### config.mk
export PLATFORM = ihp-sg13g2
export DESIGN_NAME = mac_pair_sequencer_flat
export DESIGN_NICKNAME = d
export VERILOG_FILES = /design/src/rtl/mac_pkg.sv /design/src/rtl/mac_pair_sequencer_if.sv /design/src/rtl/mac_unit.sv /design/src/rtl/mac_pair_sequencer.sv /design/src/flat_wrapper.sv
export SDC_FILE = /design/constraint.sdc
export NUM_CORES = 1
export LEC_CHECK = 0
export ABC_CLOCK_PERIOD_IN_PS = 8600
export CAP_MARGIN = 20
export CORE_MARGIN = 20
export CORE_UTILIZATION = 30
export DETAILED_ROUTE_END_ITERATION = 10
export DONT_BUFFER_PORTS = 1
export PLACE_DENSITY = 0.53
export REMOVE_ABC_BUFFERS = 1
export SLEW_MARGIN = 0
export SYNTH_ARGS = -nofsm -noshare
export SYNTH_HDL_FRONTEND = slang
export SYNTH_SLANG_ARGS = --single-unit
### constraint.sdc
create_clock -name clock -period 8.6 [get_ports clock]
set_clock_uncertainty 0.1 [all_clocks]
set_input_delay 0.86 -clock clock [delete_from_list [all_inputs] [get_ports clock]]
set_output_delay 0.86 -clock clock [all_outputs]
set_load 0.05 [all_outputs]
### src/rtl/mac_pkg.sv
// Shared types and width helpers for the pairwise multiply-accumulate sequencer.
package mac_pkg;

  typedef enum logic [1:0] {ST_IDLE, ST_MAC, ST_DONE} state_e;

  function automatic int unsigned f_n_terms(input int unsigned n_words);
    return (n_words + 1) / 2;
  endfunction

  // Product width plus enough headroom to sum every term without overflow.
  function automatic int unsigned f_nb_out(input int unsigned n_words, input int unsigned nb_data);
    return 2 * nb_data + $clog2(f_n_terms(n_words));
  endfunction

endpackage

### src/rtl/mac_pair_sequencer_if.sv
// Vector-in / result-out handshake bundle for mac_pair_sequencer.
interface mac_pair_sequencer_if
  import mac_pkg::*;
#(
  parameter int unsigned N_WORDS = 12,
  parameter int unsigned NB_DATA = 8
);
  localparam int unsigned NB_OUT = f_nb_out(N_WORDS, NB_DATA);

  logic [N_WORDS*NB_DATA-1:0] i_data;
  logic                       i_valid;
  logic                       o_ready;
  logic                       i_abort;
  logic signed [NB_OUT-1:0]   o_data;
  logic                       o_valid;
  logic                       i_ready;
  logic                       o_busy;

  modport master (
    output i_data, i_valid, i_abort, i_ready,
    input  o_ready, o_data, o_valid, o_busy
  );

  modport slave (
    input  i_data, i_valid, i_abort, i_ready,
    output o_ready, o_data, o_valid, o_busy
  );

endinterface

### src/rtl/mac_unit.sv
// Registered signed multiply-add: acc <= acc + sext(a*b), with clear taking priority over enable.
module mac_unit #(
  parameter int unsigned NB_DATA = 8,
  parameter int unsigned NB_OUT  = 19
) (
  input  logic                      clk_i,
  input  logic                      rst_ni,
  input  logic                      clr_i,
  input  logic                      en_i,
  input  logic signed [NB_DATA-1:0] a_i,
  input  logic signed [NB_DATA-1:0] b_i,
  output logic signed [NB_OUT-1:0]  acc_o
);

  logic signed [2*NB_DATA-1:0] a_ext;
  logic signed [2*NB_DATA-1:0] b_ext;
  logic signed [2*NB_DATA-1:0] prod;
  logic signed [NB_OUT-1:0]    acc_q;
  logic signed [NB_OUT-1:0]    acc_d;

  assign a_ext = (2*NB_DATA)'(a_i);
  assign b_ext = (2*NB_DATA)'(b_i);
  assign prod  = a_ext * b_ext;

  always_comb begin
    acc_d = acc_q;
    if (clr_i) begin
      acc_d = '0;
    end else if (en_i) begin
      acc_d = acc_q + NB_OUT'(prod);
    end
  end

  always_ff @(posedge clk_i or negedge rst_ni) begin
    if (!rst_ni) begin
      acc_q <= '0;
    end else begin
      acc_q <= acc_d;
    end
  end

  assign acc_o = acc_q;

endmodule

### src/rtl/mac_pair_sequencer.sv
// Sums w[2k]*w[2k+1] over one captured vector using a single shared multiply-add,
// one term per clock, with valid/ready on both sides and a synchronous abort.
module mac_pair_sequencer
  import mac_pkg::*;
#(
  parameter int unsigned N_WORDS = 12,
  parameter int unsigned NB_DATA = 8
) (
  input logic                 clock,
  input logic                 reset,
  mac_pair_sequencer_if.slave bus
);

  localparam int unsigned N_TERMS = f_n_terms(N_WORDS);
  localparam int unsigned NB_OUT  = f_nb_out(N_WORDS, NB_DATA);
  localparam int unsigned NB_CNT  = $clog2(N_TERMS) + 1;
  localparam int unsigned NB_PAD  = 2 * N_TERMS * NB_DATA;
  localparam bit          ODD     = (N_WORDS % 2) == 1;

  localparam logic [NB_CNT-1:0]         LAST_CNT = NB_CNT'(N_TERMS - 1);
  localparam logic signed [NB_DATA-1:0] ONE      = {{(NB_DATA-1){1'b0}}, 1'b1};

  state_e                     state_q;
  logic [N_WORDS*NB_DATA-1:0] vec_q;
  logic [NB_CNT-1:0]          cnt_q;
  logic                       ready_q;
  logic                       valid_q;
  logic                       busy_q;

  logic                       accept;
  logic                       acc_clr;
  logic                       acc_en;
  logic [NB_PAD-1:0]          vec_pad;
  logic signed [NB_DATA-1:0]  op_a;
  logic signed [NB_DATA-1:0]  op_b;
  logic signed [NB_OUT-1:0]   acc;

  assign accept  = (state_q == ST_IDLE) && ready_q && bus.i_valid && !bus.i_abort;
  assign acc_clr = bus.i_abort || accept;
  assign acc_en  = (state_q == ST_MAC);

  // Lone trailing word goes through the multiplier as w*1, which is its sign extension.
  always_comb begin
    vec_pad                       = '0;
    vec_pad[N_WORDS*NB_DATA-1:0]  = vec_q;
    op_a                          = '0;
    op_b                          = '0;
    for (int k = 0; k < N_TERMS; k++) begin
      if (cnt_q == NB_CNT'(k)) begin
        op_a = vec_pad[2*k*NB_DATA +: NB_DATA];
        if (ODD && (k == N_TERMS - 1)) begin
          op_b = ONE;
        end else begin
          op_b = vec_pad[(2*k+1)*NB_DATA +: NB_DATA];
        end
      end
    end
  end

  always_ff @(posedge clock or negedge reset) begin
    if (!reset) begin
      state_q <= ST_IDLE;
      vec_q   <= '0;
      cnt_q   <= '0;
      ready_q <= 1'b0;
      valid_q <= 1'b0;
      busy_q  <= 1'b0;
    end else if (bus.i_abort) begin
      state_q <= ST_IDLE;
      cnt_q   <= '0;
      ready_q <= 1'b1;
      valid_q <= 1'b0;
      busy_q  <= 1'b0;
    end else begin
      unique case (state_q)
        ST_IDLE: begin
          ready_q <= 1'b1;
          if (accept) begin
            vec_q   <= bus.i_data;
            cnt_q   <= '0;
            state_q <= ST_MAC;
            ready_q <= 1'b0;
            busy_q  <= 1'b1;
          end
        end
        ST_MAC: begin
          cnt_q <= cnt_q + NB_CNT'(1);
          if (cnt_q == LAST_CNT) begin
            state_q <= ST_DONE;
            valid_q <= 1'b1;
          end
        end
        ST_DONE: begin
          if (bus.i_ready) begin
            state_q <= ST_IDLE;
            valid_q <= 1'b0;
            busy_q  <= 1'b0;
            ready_q <= 1'b1;
          end
        end
        default: begin
          state_q <= ST_IDLE;
        end
      endcase
    end
  end

  mac_unit #(
    .NB_DATA (NB_DATA),
    .NB_OUT  (NB_OUT)
  ) u_mac_unit (
    .clk_i  (clock),
    .rst_ni (reset),
    .clr_i  (acc_clr),
    .en_i   (acc_en),
    .a_i    (op_a),
    .b_i    (op_b),
    .acc_o  (acc)
  );

  assign bus.o_ready = ready_q;
  assign bus.o_valid = valid_q;
  assign bus.o_busy  = busy_q;
  assign bus.o_data  = acc;

endmodule

### src/flat_wrapper.sv
// flat-port wrapper written by rule: the top's interface ports become plain ports
module mac_pair_sequencer_flat import mac_pkg::*;
#(
  parameter int unsigned N_WORDS = 12,
  parameter int unsigned NB_DATA = 8
)
  (clock, reset, bus_i_data, bus_i_valid, bus_i_abort, bus_i_ready, bus_o_ready, bus_o_data, bus_o_valid, bus_o_busy);
  mac_pair_sequencer_if #(.N_WORDS(N_WORDS), .NB_DATA(NB_DATA)) bus_i ();
  input logic clock;
  input logic reset;
  input wire logic [$bits(bus_i.i_data)-1:0] bus_i_data;
  input wire logic [$bits(bus_i.i_valid)-1:0] bus_i_valid;
  input wire logic [$bits(bus_i.i_abort)-1:0] bus_i_abort;
  input wire logic [$bits(bus_i.i_ready)-1:0] bus_i_ready;
  output wire logic [$bits(bus_i.o_ready)-1:0] bus_o_ready;
  output wire logic [$bits(bus_i.o_data)-1:0] bus_o_data;
  output wire logic [$bits(bus_i.o_valid)-1:0] bus_o_valid;
  output wire logic [$bits(bus_i.o_busy)-1:0] bus_o_busy;
  assign bus_i.i_data = bus_i_data;
  assign bus_i.i_valid = bus_i_valid;
  assign bus_i.i_abort = bus_i_abort;
  assign bus_i.i_ready = bus_i_ready;
  assign bus_o_ready = bus_i.o_ready;
  assign bus_o_data = bus_i.o_data;
  assign bus_o_valid = bus_i.o_valid;
  assign bus_o_busy = bus_i.o_busy;
  mac_pair_sequencer #(.N_WORDS(N_WORDS), .NB_DATA(NB_DATA)) u_core (.clock(clock), .reset(reset), .bus(bus_i));
endmodule
### ihp-sg13g2_excerpts/config.mk
# Excerpt of ihp-sg13g2/config.mk
# The design's config.mk overrides what is set with ?=.
export DONT_USE_CELLS += \
sg13g2_lgcp_1 \
sg13g2_sighold \
sg13g2_slgcp_1 \
sg13g2_dfrbp_2
export IO_PLACER_V ?= Metal2
export IO_PLACER_H ?= Metal3
export CORE_MARGIN ?= 17.5
export PLACE_DENSITY ?= 0.65
export MIN_ROUTING_LAYER    ?= Metal2
export MAX_ROUTING_LAYER    ?= Metal5
### ihp-sg13g2_excerpts/tech.lef
# Excerpt of ihp-sg13g2/lef/sg13g2_tech.lef
LAYER Metal2
  TYPE ROUTING ;
  DIRECTION VERTICAL ;
  PITCH 0.48 ;
  WIDTH 0.20 ;
END Metal2
LAYER Metal3
  TYPE ROUTING ;
  DIRECTION HORIZONTAL ;
  PITCH 0.42 ;
  WIDTH 0.20 ;
END Metal3
LAYER Metal4
  TYPE ROUTING ;
  DIRECTION VERTICAL ;
  PITCH 0.48 ;
  WIDTH 0.20 ;
END Metal4
LAYER Metal5
  TYPE ROUTING ;
  DIRECTION HORIZONTAL ;
  PITCH 0.42 ;
  WIDTH 0.20 ;
END Metal5
# Excerpt of ihp-sg13g2/lef/sg13g2_stdcell.lef
SITE CoreSite
  CLASS CORE ;
  SIZE 0.48 BY 3.78 ;
END CoreSite
### ihp-sg13g2_excerpts/setRC.tcl
# Excerpt of ihp-sg13g2/setRC.tcl
# Resistance in kohm and capacitance in pF, per um of wire. Final timing uses extracted values instead.
set_layer_rc -layer Metal2 -resistance 2.53519E-03 -capacitance 1.69121E-04
set_layer_rc -layer Metal3 -resistance 1.54329E-03 -capacitance 1.82832E-04
set_layer_rc -layer Metal4 -resistance 6.31424E-04 -capacitance 1.66454E-04
set_layer_rc -layer Metal5 -resistance 6.84051E-04 -capacitance 8.57431E-05
set_wire_rc -signal -resistance 2.07259E-03 -capacitance 1.73072E-04
set_wire_rc -clock -resistance 2.48603E-03 -capacitance 1.44812E-04
### ihp-sg13g2_excerpts/cells.lib
/* Parts of the Liberty data used for synthesis and timing (excerpt, values as in the source). It
   holds, for a selection of cell families, the type with the most instances after synthesis of run
   1. It also covers part of the worst setup path after synthesis of run 1. Delay tables are given
   for some arcs of that path. Where several tables fit an arc's edges, the slowest sets its delay;
   tables that set no delay on this path are left out. Everything else is left out. */
/* ihp-sg13g2/lib/sg13g2_stdcell_typ_1p20V_25C.lib */
library (sg13g2_stdcell_typ_1p20V_25C) {
  delay_model : table_lookup;
  capacitive_load_unit (1,pf);
  leakage_power_unit : "1pW";
  time_unit : "1ns";
  voltage_unit : "1V";
  nom_temperature : 25;
  nom_voltage : 1.2;
  operating_conditions (sg13g2_stdcell_typ_1p20V_25C) {
    process : 1;
    temperature : 25;
    voltage : 1.2;
  }
  lu_table_template (TIMING_DELAY_7x7ds1) {
    variable_1 : input_net_transition;
    variable_2 : total_output_net_capacitance;
  }
  cell (sg13g2_a22oi_1) {
    area : 10.8486;
    pin (Y) {
      direction : "output";
      function : "!((A1*A2)+(B1*B2))";
      timing () {
        related_pin : "A2";
        timing_sense : negative_unate;
        timing_type : combinational;
        when : "(A1 * B1)";
        cell_rise (TIMING_DELAY_7x7ds1) {
          index_1 ("0.0186, 0.0966, 0.174, 0.3294, 0.6408, 1.263, 2.5074");
          index_2 ("0.001, 0.0234, 0.039, 0.0648, 0.108, 0.18, 0.3");
          values ( \
            "0.0613914, 0.19217, 0.281642, 0.430346, 0.678371, 1.09188, 1.78201", \
            "0.0914372, 0.225951, 0.315976, 0.46448, 0.713476, 1.12657, 1.81727", \
            "0.110246, 0.254308, 0.345001, 0.493732, 0.742196, 1.15669, 1.84546", \
            "0.135567, 0.304329, 0.400462, 0.552075, 0.801306, 1.21529, 1.90483", \
            "0.166234, 0.383976, 0.495571, 0.660718, 0.918833, 1.33579, 2.02576", \
            "0.19977, 0.497113, 0.636707, 0.833165, 1.12242, 1.56313, 2.26241", \
            "0.24372, 0.647254, 0.836079, 1.09066, 1.4424, 1.95054, 2.70573" \
          );
        }
      }
    }
    pin (A1) {
      direction : "input";
      capacitance : 0.00310361;
    }
    pin (A2) {
      direction : "input";
      capacitance : 0.00309569;
    }
    pin (B1) {
      direction : "input";
      capacitance : 0.00303787;
    }
    pin (B2) {
      direction : "input";
      capacitance : 0.00301539;
    }
  }
  cell (sg13g2_dfrbpq_1) {
    area : 48.9888;
    cell_leakage_power : 510.516;
    pin (Q) {
      direction : "output";
      function : "IQ";
    }
    pin (CLK) {
      direction : "input";
      capacitance : 0.00276968;
    }
    pin (D) {
      direction : "input";
      capacitance : 0.00141962;
    }
    pin (RESET_B) {
      direction : "input";
      capacitance : 0.00508666;
    }
    ff (IQ,IQN) {
      clear : "RESET_B'";
      clocked_on : "CLK";
      next_state : "D";
    }
  }
  cell (sg13g2_mux2_1) {
    area : 18.144;
    cell_leakage_power : 246.339;
    pin (X) {
      direction : "output";
      function : "(!S*A0)+(S*A1)";
    }
    pin (A0) {
      direction : "input";
      capacitance : 0.00278055;
    }
    pin (A1) {
      direction : "input";
      capacitance : 0.00288461;
    }
    pin (S) {
      direction : "input";
      capacitance : 0.00505031;
    }
  }
  cell (sg13g2_nand2_1) {
    area : 7.2576;
    cell_leakage_power : 81.2456;
    pin (Y) {
      direction : "output";
      function : "!(A*B)";
    }
    pin (A) {
      direction : "input";
      capacitance : 0.00288593;
    }
    pin (B) {
      direction : "input";
      capacitance : 0.00297812;
    }
  }
  cell (sg13g2_nor4_1) {
    area : 10.8864;
    pin (Y) {
      direction : "output";
      function : "!(A+B+C+D)";
      timing () {
        related_pin : "B";
        timing_sense : negative_unate;
        timing_type : combinational;
        cell_rise (TIMING_DELAY_7x7ds1) {
          index_1 ("0.0186, 0.0966, 0.174, 0.3294, 0.6408, 1.263, 2.5074");
          index_2 ("0.001, 0.0234, 0.039, 0.0648, 0.108, 0.18, 0.3");
          values ( \
            "0.110973, 0.377816, 0.561058, 0.863887, 1.37066, 2.21586, 3.62286", \
            "0.136035, 0.404107, 0.587948, 0.891238, 1.39861, 2.24406, 3.65119", \
            "0.152795, 0.425111, 0.609337, 0.912966, 1.42021, 2.26533, 3.6744", \
            "0.176436, 0.465207, 0.650311, 0.954239, 1.46609, 2.30749, 3.71512", \
            "0.20601, 0.536736, 0.730395, 1.03846, 1.54689, 2.39279, 3.80151", \
            "0.242056, 0.649116, 0.865109, 1.19216, 1.71385, 2.56176, 3.97013", \
            "0.303205, 0.820733, 1.07775, 1.44935, 2.01475, 2.89457, 4.31428" \
          );
        }
      }
    }
    pin (A) {
      direction : "input";
      capacitance : 0.00298675;
    }
    pin (B) {
      direction : "input";
      capacitance : 0.003003;
    }
    pin (C) {
      direction : "input";
      capacitance : 0.00297233;
    }
    pin (D) {
      direction : "input";
      capacitance : 0.00283259;
    }
  }
  cell (sg13g2_o21ai_1) {
    area : 9.072;
    cell_leakage_power : 126.64;
    pin (Y) {
      direction : "output";
      function : "!((A1+A2)*B1)";
    }
    pin (A1) {
      direction : "input";
      capacitance : 0.00337155;
    }
    pin (A2) {
      direction : "input";
      capacitance : 0.0033406;
    }
    pin (B1) {
      direction : "input";
      capacitance : 0.00320963;
    }
  }
  cell (sg13g2_xnor2_1) {
    area : 14.5152;
    cell_leakage_power : 194.767;
    pin (Y) {
      direction : "output";
      function : "!(A^B)";
      timing () {
        related_pin : "A";
        timing_sense : positive_unate;
        timing_type : combinational;
        when : "B";
        cell_rise (TIMING_DELAY_7x7ds1) {
          index_1 ("0.0186, 0.0966, 0.174, 0.3294, 0.6408, 1.263, 2.5074");
          index_2 ("0.001, 0.0234, 0.039, 0.0648, 0.108, 0.18, 0.3");
          values ( \
            "0.0729248, 0.140903, 0.184162, 0.255574, 0.375121, 0.574498, 0.906366", \
            "0.10391, 0.172873, 0.216345, 0.287862, 0.407449, 0.606753, 0.939012", \
            "0.125105, 0.195179, 0.238819, 0.31038, 0.43007, 0.62939, 0.961544", \
            "0.155739, 0.228027, 0.271689, 0.343391, 0.463161, 0.66248, 0.994477", \
            "0.198068, 0.277419, 0.320882, 0.392566, 0.512153, 0.711541, 1.04369", \
            "0.25358, 0.345386, 0.390384, 0.462101, 0.581458, 0.78095, 1.11214", \
            "0.325783, 0.438232, 0.486742, 0.560578, 0.68154, 0.882217, 1.21422" \
          );
        }
      }
      timing () {
        related_pin : "A";
        timing_sense : non_unate;
        timing_type : combinational;
        cell_rise (TIMING_DELAY_7x7ds1) {
          index_1 ("0.0186, 0.0966, 0.174, 0.3294, 0.6408, 1.263, 2.5074");
          index_2 ("0.001, 0.0234, 0.039, 0.0648, 0.108, 0.18, 0.3");
          values ( \
            "0.0543961, 0.186415, 0.276347, 0.425112, 0.673708, 1.0878, 1.77715", \
            "0.0819378, 0.218583, 0.308879, 0.457737, 0.706543, 1.12047, 1.81123", \
            "0.0990472, 0.246367, 0.337443, 0.486359, 0.735361, 1.15033, 1.8393", \
            "0.12188, 0.295512, 0.392438, 0.544284, 0.793939, 1.20834, 1.89846", \
            "0.150674, 0.374493, 0.486539, 0.652652, 0.911142, 1.32857, 2.01918", \
            "0.186094, 0.487448, 0.627663, 0.825129, 1.11529, 1.55645, 2.25615", \
            "0.232454, 0.638056, 0.827124, 1.08221, 1.43543, 1.94333, 2.70026" \
          );
        }
      }
    }
    pin (A) {
      direction : "input";
      capacitance : 0.00562179;
    }
    pin (B) {
      direction : "input";
      capacitance : 0.00508831;
    }
  }
}
-- Use of the excerpt's cells after synthesis of run 1
- instances and area (cell type ; count ; total area (um2)):
    mux2_1 ; 147 ; 2667.2
    o21ai_1 ; 132 ; 1197.5
    nand2_1 ; 127 ; 921.7
    dfrbpq_1 ; 124 ; 6074.6
    xnor2_1 ; 108 ; 1567.6
    a22oi_1 ; 32 ; 347.2
    nor4_1 ; 11 ; 119.8
    other types (31) ; 702 ; 7283.0
    total ; 1383 ; 20178.5

-- Worst setup path after synthesis of run 1, arc by arc
Ideal clock, no wire load.
- kind: reg-to-reg
- launch clock arrival: 0.0000 ns
- arc by arc (cell type ; timing arc ; transitions ; input slew (ns) ; load (pF) ; cell delay (ns) ; arrival at the output (ns)):
    dfrbpq_1 ; CLK to Q ; rise to rise ; 0.0000 ; 0.0224 ; 0.2096 ; 0.2096
    buf_16 ; A to X ; rise to rise ; 0.0994 ; 0.0675 ; 0.1079 ; 0.3175
    buf_16 ; A to X ; rise to rise ; 0.0340 ; 0.0546 ; 0.0740 ; 0.3916
    mux2_1 ; S to X ; rise to fall ; 0.0281 ; 0.0030 ; 0.1487 ; 0.5403
    a22oi_1 ; A2 to Y ; fall to rise ; 0.0355 ; 0.0081 ; 0.1096 ; 0.6499
    or2_1 ; B to X ; rise to rise ; 0.1091 ; 0.0023 ; 0.0937 ; 0.7436
    buf_1 ; A to X ; rise to rise ; 0.0236 ; 0.0174 ; 0.0998 ; 0.8433
    nand2_1 ; A to Y ; rise to fall ; 0.0797 ; 0.0053 ; 0.0690 ; 0.9123
    and3_1 ; C to X ; fall to fall ; 0.0530 ; 0.0036 ; 0.0928 ; 1.0051
    buf_4 ; A to X ; fall to fall ; 0.0248 ; 0.0324 ; 0.0872 ; 1.0923
    xnor2_1 ; B to Y ; fall to rise ; 0.0394 ; 0.0149 ; 0.1387 ; 1.2310
    xor2_1 ; A to X ; rise to rise ; 0.1758 ; 0.0121 ; 0.1998 ; 1.4309
    [... 5 more ...] ; -- ; -- ; -- ; -- ; -- ; --
    buf_4 ; A to X ; rise to rise ; 0.0315 ; 0.0216 ; 0.0946 ; 2.0703
    xnor2_1 ; A to Y ; rise to rise ; 0.0391 ; 0.0112 ; 0.1223 ; 2.1926
    nor2_1 ; B to Y ; rise to fall ; 0.1278 ; 0.0061 ; 0.0673 ; 2.2599
    nor4_1 ; B to Y ; fall to rise ; 0.0463 ; 0.0029 ; 0.1427 ; 2.4026
    a221oi_1 ; B1 to Y ; rise to fall ; 0.1152 ; 0.0036 ; 0.0946 ; 2.4972
    buf_4 ; A to X ; fall to fall ; 0.0778 ; 0.0178 ; 0.1026 ; 2.5998
    o21ai_1 ; B1 to Y ; fall to rise ; 0.0305 ; 0.0093 ; 0.0598 ; 2.6596
    nand4_1 ; B to Y ; rise to fall ; 0.1302 ; 0.0054 ; 0.1423 ; 2.8019
    nand4_1 ; C to Y ; fall to rise ; 0.1107 ; 0.0088 ; 0.0959 ; 2.8978
    xnor2_1 ; A to Y ; rise to rise ; 0.0730 ; 0.0051 ; 0.1071 ; 3.0049
    mux2_1 ; S to X ; rise to fall ; 0.0826 ; 0.0026 ; 0.1706 ; 3.1755
    a21o_1 ; B1 to X ; fall to fall ; 0.0349 ; 0.0014 ; 0.0981 ; 3.2737
- arrival time: 3.2737 ns
- required time: 8.3804 ns
- path slack: 5.1067 ns

==> metrics.md, run 1 <==
| Metric | Value |
|---|---|
| Most frequent CP cell | buf_1 |
| Antenna fix cells | 0 |
| Core area | 0.0655 mm² |
| Worst Setup SP | u_core.cnt_q[0] |
| MaxCap Viol Count | 0 |
| CP peak stage delay | 0.28 ns |
| Most frequent cell after synthesis | mux2_1 |
| Metal4 routed WL | 967 µm |
| PortBufs | 0 |
| Largest family of logic cells by synthesized area | simple AND/OR/NAND/NOR gates |
| Post-synthesis mux area share | 0.138 |
| Mapped cell area | 0.0202 mm² |
| WL Metal2 | 22700 µm |
| Slew headroom | 0.782 |
| Top cell type's share of synthesized area | 0.301 |
| Period utilisation layout | 0.600 |
| First-pass GRT wire length | 69900 µm |
| Total gr overflow | 0 |
| Gpl congestion | 0.524 |
| WL per Instance | 32.5 µm |
| Routed Antenna Nets | 0 |
| # resized after CTS | 0 |
| Synth Flop Type | dfrbpq_1 |
| Post-synthesis xor/xnor area fraction | 0.0978 |
| DIE AREA | 0.0896 mm² |
| Number of H-tree levels | 5 |
| Status | finished with violations |
| First DRT Iteration DRCs | 514 |
| Setup crit end | u_core.u_mac_unit.acc_o[18] |
| # fillers | 4325 |
| Fmax | 194 MHz |
| Layout Nets | 1505 |
| HP Class | reg2reg |
| GRT Total Usage | 0.0676 |
| Largest net degree at the start of global routing | 125 |
| Minimum clock period | 5.16 ns |
| Synth warn | 1 |
| CTS clk-pin slew, worst paths | 0.03 ns |
| Inserted Clock Buffers | 49 |
| Initial antenna violation count | 0 |
| Compound-cell area share of the yosys netlist | 0.154 |
| P&R area growth vs syn | 3.57% |
| WP data arrival | 5.31 ns |
| Cell taking the most area after synthesis | dfrbpq_1 |
| Final WL | 45600 µm |
| Critical path launch point type | register |
| CTS sink cnt | 124 |
| CP Max Fanout | 8 |
| DR WL Metal3 | 22000 µm |
| CTS root buf | buf_8 |
| Final hold vios | 0 |
| Hold-fix buffers at CTS | 0 |
| Max-fanout violation count | 1 |
| Dpl hpwl | 36300 µm |
| CTS tree | built |
| Fraction of layout cells with a size suffix above 1 | 0.0491 |
| Postcts setup bufs | 0 |
| RSZ-0062 raised after global routing | false |
| #FFs+latches synth | 124 |
| Top cells by count, synth | 147 x mux2_1, 132 x o21ai_1, 127 x nand2_1 |
| Syn Inst Count | 1383 |
| Number of global-route vias before repair | 10188 |
| Worst Path Required | 8.76 ns |
| Final setup TNS | 0 ns |
| Post-synth cell types | 38 |
| Vias/cell | 6.88 |
| Bufs on Longest Clock Path | 3 |
| Row count | 67 |
| DRT Pass-1 Iters | 5 |
| Syn Area/Cell | 14.6 µm² |
| Routed vias | 9677 |
| CP max stage cell | nand3_1 |
| Setup CP Type | reg2reg |
| Non-filler cells in the finished layout | 1406 |
| Setup Viol. Count Final | 0 |
| Crit. End Element | register |
| Worst reg2reg path depth | 27 |
| R2r startpoint | u_core.cnt_q[0] |
| Skew-Pair Late Insertion Delay | 0.39 ns |
| Initial core utilization | 0.308 |
| Tap cell count | 0 |
| Top Ports | 123 |
| Die X | 299 µm |
| Actual slew at the worst max-slew pin | 0.546 ns |
| DIE HEIGHT | 299 µm |
| Drt drc | 0 |
| Max Slew Vio Count | 0 |
| Flop2flop setup slack | 3.44 ns |
| Simple-gate share of the synthesized area | 0.228 |
| Synth area leaders | dfrbpq_1 30%, mux2_1 13%, xnor2_1 7.8% |
| RR Endpoint | u_core.u_mac_unit.acc_o[18] |
| Cell count after placement | 1353 |
| Failing checks | fanout limit |
| Register area share after synthesis | 0.301 |
## how the worst min path moves through the flow
stage	slack, ns	end	cells after the start	start
5_1_grt	0.22	u_core.vec_pad[58]	1	u_core.vec_pad[58]
2_1_floorplan	0.19	u_core.vec_pad[17]	2	u_core.vec_pad[17]
6_report	0.21	u_core.vec_pad[18]	1	u_core.vec_pad[18]
3_3_place_gp	0.21	u_core.vec_pad[42]	1	u_core.vec_pad[42]
4_1_cts	0.22	u_core.vec_pad[18]	1	u_core.vec_pad[18]
3_5_place_dp	0.21	u_core.vec_pad[23]	1	u_core.vec_pad[23]
## critical path, delay by kind of cell (launching register included)
| family | cells | cell delay (ns) |
|---|---|---|
| mux | 2 | 0.39 |
| buf+inv | 6 | 1.18 |
| flops | 1 | 0.26 |
| simple gates | 7 | 1.20 |
| xor+xnor | 1 | 0.12 |
| compound gates | 11 | 1.77 |
## layout make-up
class	count	area [µm²]	area share
multi-input combinational	1105	12500	0.596
sequential	124	6070	0.291
clock buffer	49	1500	0.0720
timing repair buffer	89	646	0.0309
inverter	35	192	0.00920
clock inverter	4	21.8	0.00104
## placed cells by master (no fill, tap or decap), types with 5 or more instances in the layout
cell and count:
or3_1 13, nor3_1 29, buf_16 16, nand2_1 127
o21ai_1 132, nand2b_1 16, or2_1 9, xnor2_1 108
nand3b_1 7, nor2_2 5, buf_8 33, inv_1 38
mux2_1 147, and2_1 25, and3_1 29, xor2_1 28
a221oi_1 22, buf_1 89, a21o_1 37, a22oi_1 32
nand4_1 28, nand3_1 93, nor4_1 11, nor2b_1 9
nor2_1 96, a21oi_1 77, dfrbpq_1 124
## cells by family after synthesis
group                  count (synthesis)
AO/OA/AOI/OAI                        305
XOR/XNOR                             136
buffers and inverters                154
flip-flops                           124
multiplexers                         150
AND/OR/NAND/NOR                      514
## stage by stage
step / setup slack [ns] / cell area, µm² / hold WS [ns] / util
detailed placement: 3.47 / 19400 / 0.209 / 0.296
floorplan: 4.02 / 18700 / 0.188 / -
global route: 2.92 / 20900 / 0.222 / 0.319
CTS: 3.46 / 20900 / 0.216 / 0.319
finish: 3.44 / 20900 / 0.213 / 0.319
global placement: 3.64 / 19400 / 0.209 / 0.296
## flip-flops by register name, indices dropped and copies added (netlist names)
signal,flops
u_core.vec_pad,96
u_core.u_mac_unit.acc_o,19
u_core.cnt_q,4
u_core.state_q,2
u_core.bus.o_busy,1
u_core.bus.o_ready,1
u_core.bus.o_valid,1
## per-layer routing
metal,up-vias,share of wire,track usage
Metal2,4538,0.50,0.155
Metal3,145,0.48,0.118
Metal5,-,0,0
Metal4,0,0.021,0.000575
Metal1,4994,-,-
Power of run 1 is left out: the tool's default activity adds up to more than one toggle a clock period on the data nets, which glitch-free logic cannot reach.
==> run 2: changes to the inputs <==
Settings changed: ABC_CLOCK_PERIOD_IN_PS 8600 to 4910.
Clock period 8.6 ns to 4.91 ns, I/O delays scaled along.
==> metrics.md, run 2 (synthesized netlist as in run 1, its figures left out) <==
| Metric | Value |
|---|---|
| Layout Nets | 1528 (+1.5%) |
| Final hold vios | 0 (unchanged) |
| DIE AREA | 0.0896 mm² (unchanged) |
| MaxCap Viol Count | 0 (unchanged) |
| Register area | 0.00607 mm² (unchanged) |
| Worst Setup SP | u_core.cnt_q[0] |
| Gpl congestion | 0.528 (+0.74%) |
| Largest net degree at the start of global routing | 125 (unchanged) |
| Number of H-tree levels | 5 (unchanged) |
| CTS root buf | buf_8 |
| Flop2flop setup slack | 0.47 ns (-2.97 ns) |
| WL per Instance | 31.6 µm (-2.5%) |
| DRT Pass-1 Iters | 5 (unchanged) |
| Antenna fix cells | 0 (unchanged) |
| Drt drc | 0 (unchanged) |
| Period utilisation layout | 0.904 (+0.305) |
| Most common cell after layout, fill and taps aside | mux2_1 |
| R2r startpoint | u_core.cnt_q[0] |
| Setup Viol. Count Final | 0 (unchanged) |
| RSZ-0062 raised after global routing | false |
| Final setup TNS | 0 ns (unchanged) |
| Initial antenna violation count | 0 (unchanged) |
| CTS tree | built |
| Inserted Clock Buffers | 49 (unchanged) |
| First DRT Iteration DRCs | 512 (-0.39%) |
| Fraction of layout cells with a size suffix above 1 | 0.0560 (+0.00691) |
| Number of flip-flops in the largest register | 96 (unchanged) |
| CP Max Fanout | 8 (unchanged) |
| Slew headroom | 0.842 (+0.0594) |
| Fmax | 225 MHz (+16%) |
| Total gr overflow | 0 (unchanged) |
| Row count | 67 (unchanged) |
| # resized after CTS | 0 (unchanged) |
| Final WL | 45200 µm (-0.94%) |
| Number of global-route vias before repair | 9879 (-3.0%) |
| Vias/cell | 6.80 (-1.2%) |
| PortBufs | 0 (unchanged) |
| Tap cell count | 0 (unchanged) |
| Hold-fix buffers at CTS | 0 (unchanged) |
| Setup crit end | u_core.u_mac_unit.acc_o[18] |
| Setup CP Type | reg2reg |
| DIE HEIGHT | 299 µm (unchanged) |
| CTS clk-pin slew, worst paths | 0.03 ns (about the same) |
| Minimum clock period | 4.44 ns (-0.716 ns) |
| Area of the multi-input gates | 0.0125 mm² (unchanged) |
| Die X | 299 µm (unchanged) |
| Critical path launch point type | register |
| CTS sink cnt | 124 (unchanged) |
| Skew-Pair Late Insertion Delay | 0.39 ns (about the same) |
| WP data arrival | 4.59 ns (-0.72 ns) |
| Worst Path Required | 5.06 ns (-3.70 ns) |
| Dpl hpwl | 36300 µm (about the same) |
| Core area | 0.0655 mm² (unchanged) |
| First-pass GRT wire length | 69000 µm (-1.2%) |
| GRT Total Usage | 0.0665 (-0.00113) |
| Max Slew Vio Count | 0 (unchanged) |
| Most frequent cells in the layout | 147 x mux2_1, 132 x o21ai_1, 127 x nand2_1 |
| Max-fanout violation count | 1 (unchanged) |
| RR Endpoint | u_core.u_mac_unit.acc_o[18] |
| Crit. End Element | register |
| P&R area growth vs syn | 4.59% |
| Initial core utilization | 0.308 (unchanged) |
| Status | finished with violations |
| Actual slew at the worst max-slew pin | 0.397 ns (-0.149 ns) |
| Routed vias | 9715 (+0.39%) |
| Worst reg2reg path depth | 26 (-3.7%) |
| Top Ports | 123 (unchanged) |
| Bufs on Longest Clock Path | 3 (unchanged) |
| Failing checks | fanout limit |
| Routed Antenna Nets | 0 (unchanged) |
| # fillers | 4297 (-0.65%) |
| HP Class | in2reg |
==> run 2: layer usage <==
layer / wire (µm) / GRT usage
Metal4: 759 / 0.000527
Metal5: 54 / 0
Metal2: 23000 / 0.155
Metal3: 21400 / 0.114
==> run 2: final cells by class <==
cell class	instances	area share
clock buffer	49	0.0713
clock inverter	4	0.00103
inverter	35	0.00911
multi-input combinational	1105	0.590
sequential	124	0.288
timing repair buffer	112	0.0404
==> run 2: repair_timing <==
action	in CTS	in global routing
setup endpoints to repair	0	1
setup buffers	0	9
hold endpoints to repair	0	0
==> run 2: metrics by stage <==
| stage | hold WS [ns] | utilization | area (µm²) | worst slack, ns | std cells |
|---|---|---|---|---|---|
| 3_5_place_dp | 0.195 | 0.297 | 19500 | 0.293 | 1367 |
| 2_1_floorplan | 0.188 | - | 18700 | 0.327 | 1264 |
| 4_1_cts | 0.0402 | 0.321 | 21000 | 0.291 | 1420 |
| 6_report | 0.0813 | 0.322 | 21100 | 0.470 | 1429 |
| 5_1_grt | 0.0128 | 0.322 | 21100 | 0.00916 | 1429 |
| 3_3_place_gp | 0.187 | 0.297 | 19500 | 0.396 | 1367 |
==> run 2: how the worst min path moves through the flow <==
stage / slack (ns) / cells after the start / startpoint / end
after floorplan: 0.19 / 2 / u_core.vec_pad[17] / u_core.vec_pad[17]
after global placement: 0.19 / 2 / u_core.u_mac_unit.acc_o[15] / u_core.u_mac_unit.acc_o[15]
after detailed placement: 0.19 / 2 / u_core.u_mac_unit.acc_o[15] / u_core.u_mac_unit.acc_o[15]
after CTS: 0.04 / 1 / bus_i_abort / u_core.bus.o_busy
after global routing: 0.01 / 1 / bus_i_data[7] / u_core.vec_pad[7]
final: 0.08 / 1 / bus_i_abort / u_core.bus.o_busy
==> run 2: worst max-delay path: stages (launching register included) <==
cell      delay, ns
dfrbpq_1       0.26
buf_1          0.20
buf_2          0.19
mux2_1         0.14
nand3_1        0.10
nand3_1        0.14
buf_1          0.20
buf_1          0.20
a22oi_1        0.13
o21ai_1        0.23
nand3_1        0.14
and4_1         0.13
o21ai_1        0.18
a21o_2         0.18
a221oi_1       0.08
or3_1          0.18
a221oi_1       0.28
a21oi_1        0.09
nor4_1         0.18
a221oi_1       0.11
buf_2          0.11
o21ai_1        0.07
nand4_1        0.16
nand4_1        0.11
xnor2_1        0.12
mux2_1         0.19
a21o_1         0.11
Power of run 2 is left out for the same reason.
==> run 3: changes to the inputs <==
Settings changed: CORE_MARGIN 20 to 17, PLACE_DENSITY 0.53 to 0.54.
==> metrics.md, run 3 (synthesized netlist as in run 1, its figures left out) <==
| Metric | Value |
|---|---|
| Status | finished with violations |
| Failing checks | fanout limit |
| Worst Path Required | 5.07 ns (about the same) |
| Routed vias | 9829 (+1.2%) |
| Minimum clock period | 4.51 ns (+0.0732 ns) |
| Actual slew at the worst max-slew pin | 0.461 ns (+0.0641 ns) |
| CTS tree | built |
| WL Metal2 | 22400 µm (-2.4%) |
| Most frequent cells in the layout | 147 x mux2_1, 132 x o21ai_1, 127 x nand2_1 |
| P&R area growth vs syn | 4.24% |
| Die X | 293 µm (-2.0%) |
| Critical path cell sequence | buf_4, buf_1, mux2_1, nand3_1, nand3_1, nand2_1, a22oi_1, xnor2_1, xor2_1, nor4_1, or4_1, o21ai_1, and2_1, xnor2_1, nor2_1, nor4_1, a221oi_1, buf_2, o21ai_1, nand4_1, nand4_1, xnor2_1, mux2_1, a21o_1 |
| Final setup TNS | 0 ns (unchanged) |
| Vias/cell | 6.91 (+1.7%) |
| Bufs on Longest Clock Path | 3 (unchanged) |
| Layout Nets | 1521 (-0.46%) |
| Initial core utilization | 0.303 (-0.00453) |
| First DRT Iteration DRCs | 476 (-7.0%) |
| Total gr overflow | 0 (unchanged) |
| DIE AREA | 0.0861 mm² (-4.0%) |
| CTS root buf | buf_8 |
| DRT Pass-1 Iters | 4 (-1) |
| DIE HEIGHT | 293 µm (-2.0%) |
| Inserted Clock Buffers | 49 (unchanged) |
| CTS sink cnt | 124 (unchanged) |
| Worst Setup Slack, final | 0.397 ns (-0.0732 ns) |
| CP peak stage delay | 0.36 ns (+0.08 ns) |
| WP data arrival | 4.67 ns (+0.08 ns) |
| First-pass GRT wire length | 68600 µm (-0.60%) |
| Core area | 0.0665 mm² (+1.5%) |
| Cell count after placement | 1368 (+0.073%) |
| WL per Instance | 31.4 µm (-0.60%) |
| Crit. End Element | register |
| Critical path launch point type | register |
| Fraction of layout cells with a size suffix above 1 | 0.0527 (-0.00324) |
| Hold depth | 1 (unchanged) |
| RSZ-0062 raised after global routing | false |
| Drt drc | 0 (unchanged) |
| Worst reg2reg path depth | 24 (-7.7%) |
| Setup WS pre-CTS | 0.389 ns (+0.0953 ns) |
| Period utilisation layout | 0.919 (+0.0149) |
| DR WL Metal3 | 20900 µm (-2.4%) |
| CP max stage cell | nand3_1 |
| Slew headroom | 0.816 (-0.0256) |
| Fin util | 0.316 (-0.00580) |
| Antenna fix cells | 0 (unchanged) |
| R2r startpoint | u_core.cnt_q[0] |
| Number of global-route vias before repair | 10065 (+1.9%) |
| Number of H-tree levels | 5 (unchanged) |
| Most common cell after layout, fill and taps aside | mux2_1 |
| Max-fanout violation count | 1 (unchanged) |
| Most frequent CP cell | xnor2_1 |
| CP Max Fanout | 8 (unchanged) |
| RR Endpoint | u_core.u_mac_unit.acc_o[18] |
| Skew-Pair Late Insertion Delay | 0.38 ns (about the same) |
| Gpl congestion | 0.521 (-1.3%) |
| Routed Antenna Nets | 0 (unchanged) |
| Largest net degree at the start of global routing | 125 (unchanged) |
| Setup CP Type | reg2reg |
| Non-filler cells in the finished layout | 1422 (-0.49%) |
| Metal4 routed WL | 1340 µm (+77%) |
| Fmax | 222 MHz (-1.6%) |
| Initial antenna violation count | 0 (unchanged) |
| CTS clk-pin slew, worst paths | 0.03 ns (about the same) |
| HP Class | in2reg |
| Row count | 68 (+1.5%) |
| Tap cell count | 0 (unchanged) |
| MaxCap Viol Count | 0 (unchanged) |
| Setup Viol. Count Final | 0 (unchanged) |
| Top Ports | 123 (unchanged) |
| Max Slew Vio Count | 0 (unchanged) |
| Final hold vios | 0 (unchanged) |
| GRT Total Usage | 0.0683 (+0.00183) |
| Critical hold path startpoint | bus_i_abort |
| Number of flip-flops in the largest register | 96 (unchanged) |
| Hold Path End | u_core.bus.o_busy |
| Dpl hpwl | 35800 µm (-1.6%) |
| Flop2flop setup slack | 0.40 ns (-0.07 ns) |
| Top cell family by delay on the critical path | simple AND/OR/NAND/NOR gates |
| WP buf/inv | 3 (-2) |
| PortBufs | 0 (unchanged) |
| Final WL | 44700 µm (-1.1%) |
[run 3: metal layers]
layer,vias to the layer above,track usage,share of wire
Metal3,190,0.117,0.47
Metal2,4601,0.159,0.50
Metal5,-,0,0.0010
Metal1,5036,-,-
Metal4,2,0.00134,0.030
[run 3: timing repair]
item,CTS,global route
hold buffers,0,0
resized for setup,0,1
setup buffers,0,1
endpoints found under the setup margin,0,2
[run 3: area by class of cell]
| cell class | count | area [µm²] |
|---|---|---|
| Multi-Input combinational cell | 1105 | 12500 |
| Clock buffer | 49 | 1500 |
| Inverter | 35 | 192 |
| Fill cell | 4399 | 45500 |
| Sequential cell | 124 | 6070 |
| Clock inverter | 4 | 21.8 |
| Timing Repair Buffer | 105 | 777 |
[run 3: worst max path at each step]
stage	startpoint	endpoint	slack (ns)	cells after the start
after CTS	u_core.cnt_q[0]	u_core.u_mac_unit.acc_o[18]	0.37	25
after global placement	u_core.cnt_q[2]	u_core.u_mac_unit.acc_o[18]	0.44	23
after global routing	u_core.cnt_q[1]	u_core.u_mac_unit.acc_o[18]	0.002	24
after floorplan	u_core.cnt_q[0]	u_core.u_mac_unit.acc_o[18]	0.33	21
final	u_core.cnt_q[0]	u_core.u_mac_unit.acc_o[18]	0.40	24
after detailed placement	u_core.cnt_q[0]	u_core.u_mac_unit.acc_o[18]	0.39	24
[run 3: stage by stage]
step / instance area [µm²] / hold WS, ns
6_report: 21000 / 0.0661
5_1_grt: 21000 / 0.0215
4_1_cts: 21000 / 0.0236
3_5_place_dp: 19500 / 0.186
3_3_place_gp: 19500 / 0.174
2_1_floorplan: 18700 / 0.188
Power of run 3 is left out for the same reason.
